--- src/rtl/ysyx_22051013_lsu_pkg.sv ---
// Shared constants, size codes and FSM encoding for the load/store unit.
package ysyx_22051013_lsu_pkg;

   localparam int LSU_XLEN   = 64;
   localparam int LSU_STRB_W = LSU_XLEN / 8;

   typedef enum logic [1:0] {
      MEM_B = 2'd0,
      MEM_H = 2'd1,
      MEM_W = 2'd2,
      MEM_D = 2'd3
   } mem_size_e;

   typedef enum logic [1:0] {
      ST_IDLE = 2'd0,
      ST_REQ  = 2'd1,
      ST_WAIT = 2'd2,
      ST_DONE = 2'd3
   } lsu_state_e;

   // Natural alignment: an access of 2^size bytes must start on a 2^size boundary.
   function automatic logic misaligned(input mem_size_e size, input logic [2:0] off);
      logic mis;
      case (size)
         MEM_B:   mis = 1'b0;
         MEM_H:   mis = off[0];
         MEM_W:   mis = |off[1:0];
         default: mis = |off;
      endcase
      return mis;
   endfunction

endpackage

--- src/rtl/ysyx_22051013_lsu_if.sv ---
// Data-memory valid/ready bus between the LSU (master) and memory (slave).
interface ysyx_22051013_lsu_if;
   import ysyx_22051013_lsu_pkg::*;

   logic                  req_valid;
   logic                  req_ready;
   logic                  req_wen;
   logic [LSU_XLEN-1:0]   req_addr;
   logic [LSU_XLEN-1:0]   req_wdata;
   logic [LSU_STRB_W-1:0] req_wstrb;
   logic                  resp_valid;
   logic [LSU_XLEN-1:0]   resp_rdata;

   modport master (
      output req_valid, req_wen, req_addr, req_wdata, req_wstrb,
      input  req_ready, resp_valid, resp_rdata
   );

   modport slave (
      input  req_valid, req_wen, req_addr, req_wdata, req_wstrb,
      output req_ready, resp_valid, resp_rdata
   );

endinterface

--- src/rtl/ysyx_22051013_lsu_align.sv ---
// Byte-lane alignment: store shift and strobes, load shift and sign/zero extension.
module ysyx_22051013_lsu_align
   import ysyx_22051013_lsu_pkg::*;
(
   input  logic [2:0]            off,
   input  mem_size_e             size,
   input  logic                  zext,
   input  logic [LSU_XLEN-1:0]   store_data,
   input  logic [LSU_XLEN-1:0]   rdata,
   output logic [LSU_XLEN-1:0]   wdata,
   output logic [LSU_STRB_W-1:0] wstrb,
   output logic [LSU_XLEN-1:0]   load_data
);

   function automatic logic [LSU_XLEN-1:0] extend(input logic [LSU_XLEN-1:0] v,
                                                  input mem_size_e sz,
                                                  input logic zx);
      logic signed [LSU_XLEN-1:0] r;
      case (sz)
         MEM_B:   r = zx ? {56'b0, v[7:0]}  : {{56{v[7]}},  v[7:0]};
         MEM_H:   r = zx ? {48'b0, v[15:0]} : {{48{v[15]}}, v[15:0]};
         MEM_W:   r = zx ? {32'b0, v[31:0]} : {{32{v[31]}}, v[31:0]};
         default: r = v;
      endcase
      return r;
   endfunction

   logic [5:0]                bit_off;
   logic [LSU_STRB_W-1:0]     base_strb;
   logic [LSU_XLEN-1:0]       rdata_sh;

   assign bit_off = {off, 3'b000};

   always_comb begin
      base_strb = 8'h00;
      case (size)
         MEM_B:   base_strb = 8'h01;
         MEM_H:   base_strb = 8'h03;
         MEM_W:   base_strb = 8'h0F;
         default: base_strb = 8'hFF;
      endcase
   end

   assign wdata     = store_data << bit_off;
   assign wstrb     = base_strb << off;
   assign rdata_sh  = rdata >> bit_off;
   assign load_data = extend(rdata_sh, size, zext);

endmodule

--- src/rtl/ysyx_22051013_lsu.sv ---
// Load/store stage: one memory transaction per record, single writeback record out.
module ysyx_22051013_lsu
   import ysyx_22051013_lsu_pkg::*;
#(
   parameter int XLEN   = 64,
   parameter int STRB_W = 8
) (
   input  logic                     clk,
   input  logic                     rst,
   input  logic                     in_valid,
   output logic                     in_ready,
   input  logic                     in_mem_ren,
   input  logic                     in_mem_wen,
   input  logic [1:0]               in_mem_size,
   input  logic                     in_mem_unsigned,
   input  logic [XLEN-1:0]          in_exu_res,
   input  logic [XLEN-1:0]          in_store_data,
   input  logic [4:0]               in_rd,
   input  logic                     in_rd_wen,
   ysyx_22051013_lsu_if.master      mem,
   output logic                     out_valid,
   input  logic                     out_ready,
   output logic [XLEN-1:0]          out_data,
   output logic [4:0]               out_rd,
   output logic                     out_rd_wen,
   output logic                     out_misalign
);

   lsu_state_e          state, state_nxt;
   logic                ren_q, wen_q, zext_q, rd_wen_q, mis_q;
   mem_size_e           size_q;
   logic [XLEN-1:0]     addr_q, sdata_q, data_q;
   logic [4:0]          rd_q;
   logic                in_is_mem, in_mis, accept, req_vld, capture;
   logic [XLEN-1:0]     al_wdata, al_load;
   logic [STRB_W-1:0]   al_wstrb;

   assign in_is_mem = in_mem_ren | in_mem_wen;
   assign in_mis    = in_is_mem & misaligned(mem_size_e'(in_mem_size), in_exu_res[2:0]);
   assign accept    = in_ready & in_valid;
   // A response can coincide with the request handshake on a zero-latency bus.
   assign capture   = mem.resp_valid & ((state == ST_WAIT) | (req_vld & mem.req_ready));

   always_ff @(posedge clk or negedge rst) begin
      if (!rst) state <= ST_IDLE;
      else      state <= state_nxt;
   end

   always_comb begin
      state_nxt = state;
      in_ready  = 1'b0;
      req_vld   = 1'b0;
      out_valid = 1'b0;
      case (state)
         ST_IDLE: begin
            in_ready = 1'b1;
            if (in_valid) state_nxt = (in_is_mem && !in_mis) ? ST_REQ : ST_DONE;
         end
         ST_REQ: begin
            req_vld = 1'b1;
            if (mem.req_ready) state_nxt = mem.resp_valid ? ST_DONE : ST_WAIT;
         end
         ST_WAIT: begin
            if (mem.resp_valid) state_nxt = ST_DONE;
         end
         ST_DONE: begin
            out_valid = 1'b1;
            if (out_ready) state_nxt = ST_IDLE;
         end
         default: state_nxt = ST_IDLE;
      endcase
   end

   // Record fields need no reset: every output is gated by the FSM state.
   always_ff @(posedge clk) begin
      if (accept) begin
         ren_q    <= in_mem_ren;
         wen_q    <= in_mem_wen;
         size_q   <= mem_size_e'(in_mem_size);
         zext_q   <= in_mem_unsigned;
         addr_q   <= in_exu_res;
         sdata_q  <= in_store_data;
         rd_q     <= in_rd;
         rd_wen_q <= in_rd_wen;
         mis_q    <= in_mis;
         data_q   <= in_is_mem ? '0 : in_exu_res;
      end else if (capture && ren_q) begin
         data_q   <= al_load;
      end
   end

   ysyx_22051013_lsu_align u_align (
      .off        (addr_q[2:0]),
      .size       (size_q),
      .zext       (zext_q),
      .store_data (sdata_q),
      .rdata      (mem.resp_rdata),
      .wdata      (al_wdata),
      .wstrb      (al_wstrb),
      .load_data  (al_load)
   );

   assign mem.req_valid = req_vld;
   assign mem.req_wen   = req_vld & wen_q;
   assign mem.req_addr  = req_vld ? {addr_q[XLEN-1:3], 3'b000} : '0;
   assign mem.req_wdata = (req_vld & wen_q) ? al_wdata : '0;
   assign mem.req_wstrb = (req_vld & wen_q) ? al_wstrb : '0;

   assign out_data     = out_valid ? data_q : '0;
   assign out_rd       = out_valid ? rd_q : 5'd0;
   assign out_rd_wen   = out_valid & rd_wen_q & ~wen_q & ~mis_q;
   assign out_misalign = out_valid & mis_q;

endmodule

--- src/flat_wrapper.sv ---
// flat-port wrapper written by rule: the top's interface ports become plain ports
module ysyx_22051013_lsu_flat import ysyx_22051013_lsu_pkg::*;
#(
   parameter int XLEN   = 64,
   parameter int STRB_W = 8
)
  (clk, rst, in_valid, in_ready, in_mem_ren, in_mem_wen, in_mem_size, in_mem_unsigned, in_exu_res, in_store_data, in_rd, in_rd_wen, out_valid, out_ready, out_data, out_rd, out_rd_wen, out_misalign, mem_req_valid, mem_req_wen, mem_req_addr, mem_req_wdata, mem_req_wstrb, mem_req_ready, mem_resp_valid, mem_resp_rdata);
  ysyx_22051013_lsu_if mem_i ();
  input  logic clk;
  input  logic rst;
  input  logic in_valid;
  output logic in_ready;
  input  logic in_mem_ren;
  input  logic in_mem_wen;
  input  logic [1:0] in_mem_size;
  input  logic in_mem_unsigned;
  input  logic [XLEN-1:0] in_exu_res;
  input  logic [XLEN-1:0] in_store_data;
  input  logic [4:0] in_rd;
  input  logic in_rd_wen;
  output logic out_valid;
  input  logic out_ready;
  output logic [XLEN-1:0] out_data;
  output logic [4:0] out_rd;
  output logic out_rd_wen;
  output logic out_misalign;
  output wire logic [$bits(mem_i.req_valid)-1:0] mem_req_valid;
  output wire logic [$bits(mem_i.req_wen)-1:0] mem_req_wen;
  output wire logic [$bits(mem_i.req_addr)-1:0] mem_req_addr;
  output wire logic [$bits(mem_i.req_wdata)-1:0] mem_req_wdata;
  output wire logic [$bits(mem_i.req_wstrb)-1:0] mem_req_wstrb;
  input wire logic [$bits(mem_i.req_ready)-1:0] mem_req_ready;
  input wire logic [$bits(mem_i.resp_valid)-1:0] mem_resp_valid;
  input wire logic [$bits(mem_i.resp_rdata)-1:0] mem_resp_rdata;
  assign mem_req_valid = mem_i.req_valid;
  assign mem_req_wen = mem_i.req_wen;
  assign mem_req_addr = mem_i.req_addr;
  assign mem_req_wdata = mem_i.req_wdata;
  assign mem_req_wstrb = mem_i.req_wstrb;
  assign mem_i.req_ready = mem_req_ready;
  assign mem_i.resp_valid = mem_resp_valid;
  assign mem_i.resp_rdata = mem_resp_rdata;
  ysyx_22051013_lsu #(.XLEN(XLEN), .STRB_W(STRB_W)) u_core (.clk(clk), .rst(rst), .in_valid(in_valid), .in_ready(in_ready), .in_mem_ren(in_mem_ren), .in_mem_wen(in_mem_wen), .in_mem_size(in_mem_size), .in_mem_unsigned(in_mem_unsigned), .in_exu_res(in_exu_res), .in_store_data(in_store_data), .in_rd(in_rd), .in_rd_wen(in_rd_wen), .mem(mem_i), .out_valid(out_valid), .out_ready(out_ready), .out_data(out_data), .out_rd(out_rd), .out_rd_wen(out_rd_wen), .out_misalign(out_misalign));
endmodule
--- config.mk ---
export PLATFORM = asap7
export DESIGN_NAME = ysyx_22051013_lsu_flat
export DESIGN_NICKNAME = d
export VERILOG_FILES = /design/src/rtl/ysyx_22051013_lsu_pkg.sv /design/src/rtl/ysyx_22051013_lsu_if.sv /design/src/rtl/ysyx_22051013_lsu_align.sv /design/src/rtl/ysyx_22051013_lsu.sv /design/src/flat_wrapper.sv
export SDC_FILE = /design/constraint.sdc
export NUM_CORES = 1
export LEC_CHECK = 0
export BUFFER_PORTS_ARGS = -buffer_cell BUFx2_ASAP7_75t_R
export CORE_AREA = 2 2 24.2 24.4
export CORNER = TC
export CTS_BUF_LIST = BUFx4_ASAP7_75t_R BUFx8_ASAP7_75t_R
export DETAILED_ROUTE_END_ITERATION = 16
export DIE_AREA = 0 0 26.2 26.4
export PLACE_DENSITY = 0.66
export RECOVER_POWER = 50
export REMOVE_ABC_BUFFERS = 1
export SLEW_MARGIN = 0
export SYNTH_ARGS = -nofsm -noshare
export SYNTH_HDL_FRONTEND = slang
export SYNTH_SLANG_ARGS = --single-unit
--- constraint.sdc ---
# times in ps, capacitances in fF
create_clock -name clk -period 388 [get_ports clk]
set_clock_uncertainty 20 [all_clocks]
set_input_delay 77.6 -clock clk [delete_from_list [all_inputs] [get_ports clk]]
set_output_delay 77.6 -clock clk [all_outputs]
set_load 5 [all_outputs]
==> flow_summary_export.csv, run 1 <==
group,metric,value,unit
outcome,outcome,"finished with violations",
outcome,violations,"setup timing",
layout,diodes,0,
drt,first_iter_violations,406,
drt,postRouteAntennaNets,0,
clocking,numCtsBuffers,28,
synth,avgSynthCellArea,0.115,µm²
global_routing,gr-total-overflow,0,
synth,synthFlopType,"DFFHQNx1",
global_routing,grt_pass1_wl,10.7,mm
layout,drive_above_1_share,56.7,%
placed_design,post-dp-hpwl,5.12,mm
placed_design,dp_cells,2184,
sta,post-route-min-period,462,ps
worst_setup_path,required,290,ps
sta,timing.final.crit_share,119,%
die,core_area,490,µm²
worst_hold_path,hold_path_class,"in2async",
global_routing,grtUsageTotal,12.4,%
power,cellPowerDensity,23000,nW/µm²
synth,netlist_top_cells_count,"289 x AO21x1, 243 x NOR2x1, 204 x DFFHQNx1, 153 x BUFx2, 146 x AND2x2",
clocking,cts_root_buf,"BUFx8",
worst_setup_path,ff2ff_path_depth,8,
global_routing,grt_pass1_vias,17100,
die,initial_core_util,39.5,%
drt,wl_per_cell,3.16,µm
die,ios,420,
synth,async_reset_ff_share,0.971,%
worst_setup_path,arrival,365,ps
power,clockPowerShare,9.7,%
drt,post-route-drc-count,0,
drt,viasPerCell,7.84,
worst_setup_path,cp_max_fo,8,
sta,hold_viol,0,
die,die_w,26.2,µm
synth,yosys.area.top_type,"DFFHQNx1",
synth,yosysSeqAreaShare,31.1,%
synth,ys_seq_elements,206,
worst_setup_path,startpoint_type,"flip-flop",
power,pwr-share-seq,24.4,%
die,die_area,692,µm²
power,power.internal,3840,µW
sta,setup_viol,330,
sta,clock.fmax,2160,MHz
sta,worst_slack,-74.3,ps
drt,m4WireLength,1.18,mm
placed_design,portBuffers,416,
die,fp-row-count,82,
drt,m2Wirelength,2.60,mm
clocking,cts_sinks,206,
clocking,htree_levels,1,
sta,final_max_slew_viol_count,0,
power,netSwitchingPower,2680,µW
drt,wirelength,7.68,mm
power,comb_power_share,65.9,%
sta,whs,6.21,ps
power,leakage,0.302,µW
drt,highest_layer,"M5",
worst_setup_path,path_class,"reg2out",
worst_setup_path,crit_path_end_kind,"output port",
clocking,clkTransAtPathRegs,15,ps
synth,yosysTopAreaCellShare,30.7,%
clocking,insertion_delay,86,ps
power,ir_worst_vdd,0.00704,V
synth,yosysUniqueCellTypes,31,
synth,syn_inst,1678,
layout,areaGrowthSynthToFinish,46.3,%
layout,layout.cells.non_filler,2433,
synth,synth.cell_area,194,µm²
clocking,tritoncts,"done",
sta,slew_headroom,29.9,%
synth,yosys-top-cells-area,"DFFHQNx1 31%, AO21x1 13%, NOR2x1 11%",
synth,yosysWarnings,1,
layout,nNetsFinal,2457,
synth,synth.most_common_cell,"AO21x1",
global_routing,grt_max_degree,72,
clocking,clk_path_buf_depth,3,
drt,dr.pass1.iters,4,
power,p_sw_share,41.1,%
placed_design,gp_congestion,0.590,
die,die_h,26.4,µm
layout,post-route-util,57.8,%
sta,rsz0062_at_grt,"yes",
sta,worst_pin_slew,224,ps
drt,wl_m3,3.49,mm
drt,vias,19100,
flow_run,maxCapViolations,0,
## cells by family after synthesis
kind of cell | after synthesis | share of synthesized area, %
compound gates | 612 | 33.1
buf+inv | 248 | 8.19
flops | 206 | 31.1
other cells | 2 | 0.0452
simple gates | 610 | 27.6
## placed cells by master (no fill, tap or decap), drive strengths merged, types with 3 or more instances in the layout
master,netlist,layout
BUF,159,742
AO21,289,289
NOR2,243,243
DFFHQN,204,204
AND2,146,146
NAND2,137,137
OA211,136,136
INV,89,94
OA21,58,58
AO32,48,48
AND3,38,38
AOI21,24,24
OR3,23,23
OR2,19,19
AO22,15,15
AOI22,10,10
AO221,6,6
AO222,6,6
OA222,5,5
OAI21,5,5
AOI211,4,4
AND4,3,3
OA33,3,3
TIELO,1,3
## worst max-delay path, stage by stage (launching register included)
cell and delay (ps):
DFFHQNx3 74, BUFx12f 28, BUFx16f 23, AND2x4 20, AO21x1 27, NAND2x1 14, OA21x2 22, AO32x1 25
AND2x2 22, BUFx6f 19
## layout make-up
| cell class | count | area [µm²] |
|---|---|---|
| Timing Repair inverter | 1 | 0.146 |
| Multi-Input combinational cell | 1222 | 127 |
| Timing Repair Buffer | 695 | 78.3 |
| Inverter | 89 | 4.33 |
| Sequential cell | 206 | 60.3 |
| Clock inverter | 4 | 0.277 |
| Tap cell | 164 | 4.78 |
| Tie cell | 5 | 0.219 |
| Fill cell | 2417 | 207 |
| Clock buffer | 47 | 7.71 |
## routing by layer
layer	global-route usage, %	vias up
M1	-	6937
M3	24.2	1624
M5	3.91	0
M4	6.35	292
M7	0	-
M6	0	0
M2	26.5	10200
## through the flow
| step | TNS (ps) | worst slack, ps | total power, µW | instance area, µm² |
|---|---|---|---|---|
| floorplan | -221800 | -986 | 4050 | 182 |
| global placement | -1.47 | -1.47 | 4730 | 226 |
| detailed placement | -2.75 | -2.75 | 4750 | 226 |
| CTS | -6877 | -74.1 | 6300 | 275 |
| global route | -14595 | -85.5 | 6700 | 283 |
| finish | -11176 | -74.3 | 6520 | 283 |
## registers in the layout, indices dropped and copies added, names as in the netlist
name	count
u_core.addr_q	64
u_core.rd_q	5
u_core.sdata_q	64
u_core.mis_q	1
u_core.ren_q	1
u_core.data_q	64
u_core.state	2
u_core.rd_wen_q	1
u_core.size_q	2
u_core.wen_q	1
u_core.zext_q	1
## power groups by stage
stage | Combinational, µW | Sequential (µW) | Clock (µW)
CTS | 4090 | 1580 | 636
global placement | 3200 | 1530 | 0
floorplan | 2450 | 1600 | 0
global route | 4430 | 1610 | 656
detailed placement | 3220 | 1530 | 0
finish | 4290 | 1590 | 631
## path summary, 6_finish.rpt
check | startpoint | endpoint | slack, ps
worst min-delay path | rst | u_core.state[1] | 6
max in group asynchronous | rst | u_core.state[0] | 324
worst max register to register | u_core.state[0] | u_core.sdata_q[17] | -57
worst max-delay path | u_core.addr_q[1] | mem_req_wdata[37] | -74
min in group clk | in_exu_res[1] | u_core.data_q[1] | 6
worst min register to register | u_core.data_q[6] | u_core.data_q[6] | 39
## repair_timing
| item | in CTS | in global routing |
|---|---|---|
| endpoints found under the hold margin | 101 | 0 |
| hold buffers | 100 | 0 |
| cloned | 27 | 9 |
| endpoints found under the setup margin | 209 | 289 |
| pin swaps | 13 | 44 |
| gates resized for setup | 763 | 151 |
| setup buffers | 40 | 30 |
(Power assumes the default switching activity.)
==> run 2, diff against run 1 <==
--- a/config.mk
+++ b/config.mk
@@ -6,12 +6,12 @@
 export NUM_CORES = 1
 export LEC_CHECK = 0
 export BUFFER_PORTS_ARGS = -buffer_cell BUFx2_ASAP7_75t_R
-export CORE_AREA = 2 2 24.2 24.4
+export CORE_AREA = 2 2 23.6 23.8
 export CORNER = TC
 export CTS_BUF_LIST = BUFx4_ASAP7_75t_R BUFx8_ASAP7_75t_R
 export DETAILED_ROUTE_END_ITERATION = 16
-export DIE_AREA = 0 0 26.2 26.4
-export PLACE_DENSITY = 0.66
+export DIE_AREA = 0 0 25.6 25.8
+export PLACE_DENSITY = 0.69
 export RECOVER_POWER = 50
 export REMOVE_ABC_BUFFERS = 1
 export SLEW_MARGIN = 0
==> run 2 against run 1 <==
The run still ends with setup timing unresolved. Final cell count decreased by 0.66%. Critical path type unchanged. Clock power shrank 7.0%. First-iteration DRC count grew 23%. Sequential share of layout area grew 0.37 points. Register-to-register slack better by 3 ps. Critical path depth shrank 1. Largest cell class unchanged. Wire length is 2.4% lower. Final area is 1.7% lower. Utilization rose by 2.0 points. Power shrank 2.1%. Hold slack better by 0.20 ps. Die area down 4.5%.
==> flow_summary_export.csv, run 2 (synthesis results as in run 1) <==
group,metric,value,unit
sta,slew_headroom,36.2,%
worst_setup_path,r2r-start,"u_core.addr_q[0]",
worst_setup_path,ff2ff_path_depth,11,
clocking,insertion_delay,86,ps
drt,viasPerCell,7.94,
drt,post-route-drc-count,0,
outcome,outcome,"finished with violations",
worst_setup_path,required,290,ps
layout,areaGrowthSynthToFinish,43.8,%
worst_setup_path,crit_path_end_kind,"output port",
layout,drive_above_1_share,55.3,%
drt,vias,19200,
drt,wl_per_cell,3.10,µm
clocking,cts_root_buf,"BUFx8",
sta,hold_viol,0,
worst_setup_path,arrival,371,ps
clocking,clk_path_buf_depth,3,
sta,worst_slack,-80.2,ps
drt,first_iter_violations,498,
global_routing,grt_pass1_wl,10.3,mm
worst_hold_path,min-delay-start,"in_exu_res[2]",
layout,diodes,0,
worst_setup_path,r2r_end,"u_core.data_q[49]",
worst_setup_path,cpPeakStageDelay,78,ps
worst_setup_path,r2r_setup_slack,-54,ps
outcome,violations,"setup timing",
power,ir_worst_vdd,0.0126,V
clocking,numCtsBuffers,27,
worst_setup_path,path_delay_family,"compound AO/OA/AOI/OAI gates",
sta,setup_viol,351,
worst_hold_path,whs_path_depth,3,
layout,nNetsFinal,2447,
die,fp-row-count,80,
sta,timing.final.crit_share,121,%
layout,final_common_cell,"BUFx2",
global_routing,grt_max_degree,82,
power,leakage,0.292,µW
worst_setup_path,cp-startpoint,"u_core.addr_q[0]",
worst_hold_path,hold_path_class,"in2reg",
sta,rsz0062_at_grt,"yes",
layout,final_cell_mix,"324 x BUFx2, 289 x AO21x1, 201 x DFFHQNx1, 179 x BUFx6f, 136 x OA211x2",
die,ios,420,
drt,postRouteAntennaNets,0,
global_routing,grt_pass1_vias,16700,
flow_run,maxCapViolations,0,
die,core_area,465,µm²
die,die_area,660,µm²
worst_setup_path,slowest_stage,"DFFHQNx3",
worst_setup_path,startpoint_type,"flip-flop",
worst_setup_path,path_depth,8,
worst_setup_path,path_cells,"BUFx12f -> BUFx16f -> OA211x2 -> AO21x1 -> INVx1 -> OA222x2 -> NOR2x1 -> BUFx3",
worst_setup_path,cp_max_fo,8,
worst_setup_path,path_class,"reg2out",
worst_setup_path,crit_buf_inv,4,
placed_design,gp_congestion,0.592,
placed_design,dp_cells,2163,
sta,worst_pin_slew,204,ps
worst_setup_path,cp-endpoint,"mem_req_wdata[49]",
clocking,cts_sinks,206,
clocking,htree_levels,1,
placed_design,portBuffers,416,
sta,clock.fmax,2140,MHz
global_routing,gr-total-overflow,0,
die,initial_core_util,41.6,%
sta,final_max_slew_viol_count,0,
layout,post-route-util,59.8,%
placed_design,post-dp-hpwl,4.86,mm
global_routing,grtUsageTotal,12.4,%
layout,nFillCells,2197,
die,die_h,25.8,µm
die,die_w,25.6,µm
drt,dr.pass1.iters,5,
layout,layout.cells.non_filler,2417,
clocking,tritoncts,"done",
sta,post-route-min-period,468,ps
drt,wirelength,7.50,mm
layout,reg_top3,"u_core.addr_q (64), u_core.data_q (64), u_core.sdata_q (64)",
clocking,clkTransAtPathRegs,18,ps
power,cellPowerDensity,22900,nW/µm²
==> run 2: layer usage <==
layer | vias up | wire length [µm] | track usage (%) | part of all wire, %
M7 | - | 0 | 0.0337 | 0
M6 | 0 | 5 | 0.00924 | 0.067
M5 | 10 | 409 | 4.19 | 5.5
M4 | 313 | 1210 | 6.50 | 16
M3 | 1759 | 3400 | 23.4 | 45
M2 | 10200 | 2470 | 26.8 | 33
M1 | 6917 | - | - | -
==> run 2: worst reg2reg max path, stage by stage (launching register included) <==
cell and delay (ps):
DFFHQNx3 78, BUFx12f 32, BUFx6f 22, BUFx12f 18, BUFx6f 21, AND2x4 18
AO21x1 24, AO22x2 28, OA211x2 33, OR4x2 71, BUFx6f 32, OA211x2 36
==> run 2: how the worst min path moves through the flow <==
stage | to | slack (ps)
after floorplan | u_core.data_q[0] | 33
after global placement | u_core.data_q[3] | 34
after detailed placement | u_core.data_q[0] | 34
after CTS | u_core.sdata_q[42] | 2
after global routing | u_core.sdata_q[11] | 2
final | u_core.data_q[2] | 6
==> run 2: area by class of cell <==
cell class	count	area, µm²	share of cell area, %
Clock buffer	44	6.90	2.48
Clock inverter	4	0.233	0.0838
Inverter	89	4.36	1.57
Multi-Input combinational cell	1224	126	45.1
Sequential cell	206	60.3	21.7
Tap cell	160	4.67	1.68
Tie cell	5	0.219	0.0786
Timing Repair Buffer	684	75.9	27.3
Timing Repair inverter	1	0.117	0.0419
==> run 2: timing repair <==
item / in CTS / in global routing
endpoints found under the hold margin: 102 / 1
setup buffers: 39 / 29
gates resized for setup: 526 / 307
hold buffers: 100 / 1
setup endpoints to repair: 209 / 267
pin swaps: 21 / 29
gates cloned: 26 / 15
==> run 2: metrics by stage <==
stage                     total power (µW)  setup WS [ps]  cell area, µm²  TNS, ps  hold slack, ps
final                                 6380          -80.2             278   -12079            6.41
after global routing                  6560          -90.5             278   -15831            1.99
after CTS                             5930          -79.7             264    -8073            2.07
after detailed placement              4690          -1.51             225    -1.51            34.4
after global placement                4670          -2.55             225    -2.55            34.1
after floorplan                       4050           -986             182  -221800            32.8
==> run 2: report_power, final <==
part / total [µW] / switching (µW) / internal, µW / leakage [µW]
registers: 1580 / 341 / 1240 / 0.0474
logic: 4220 / 2030 / 2180 / 0.236
clock network: 587 / 248 / 338 / 0.00940
total: 6380 / 2620 / 3760 / 0.292
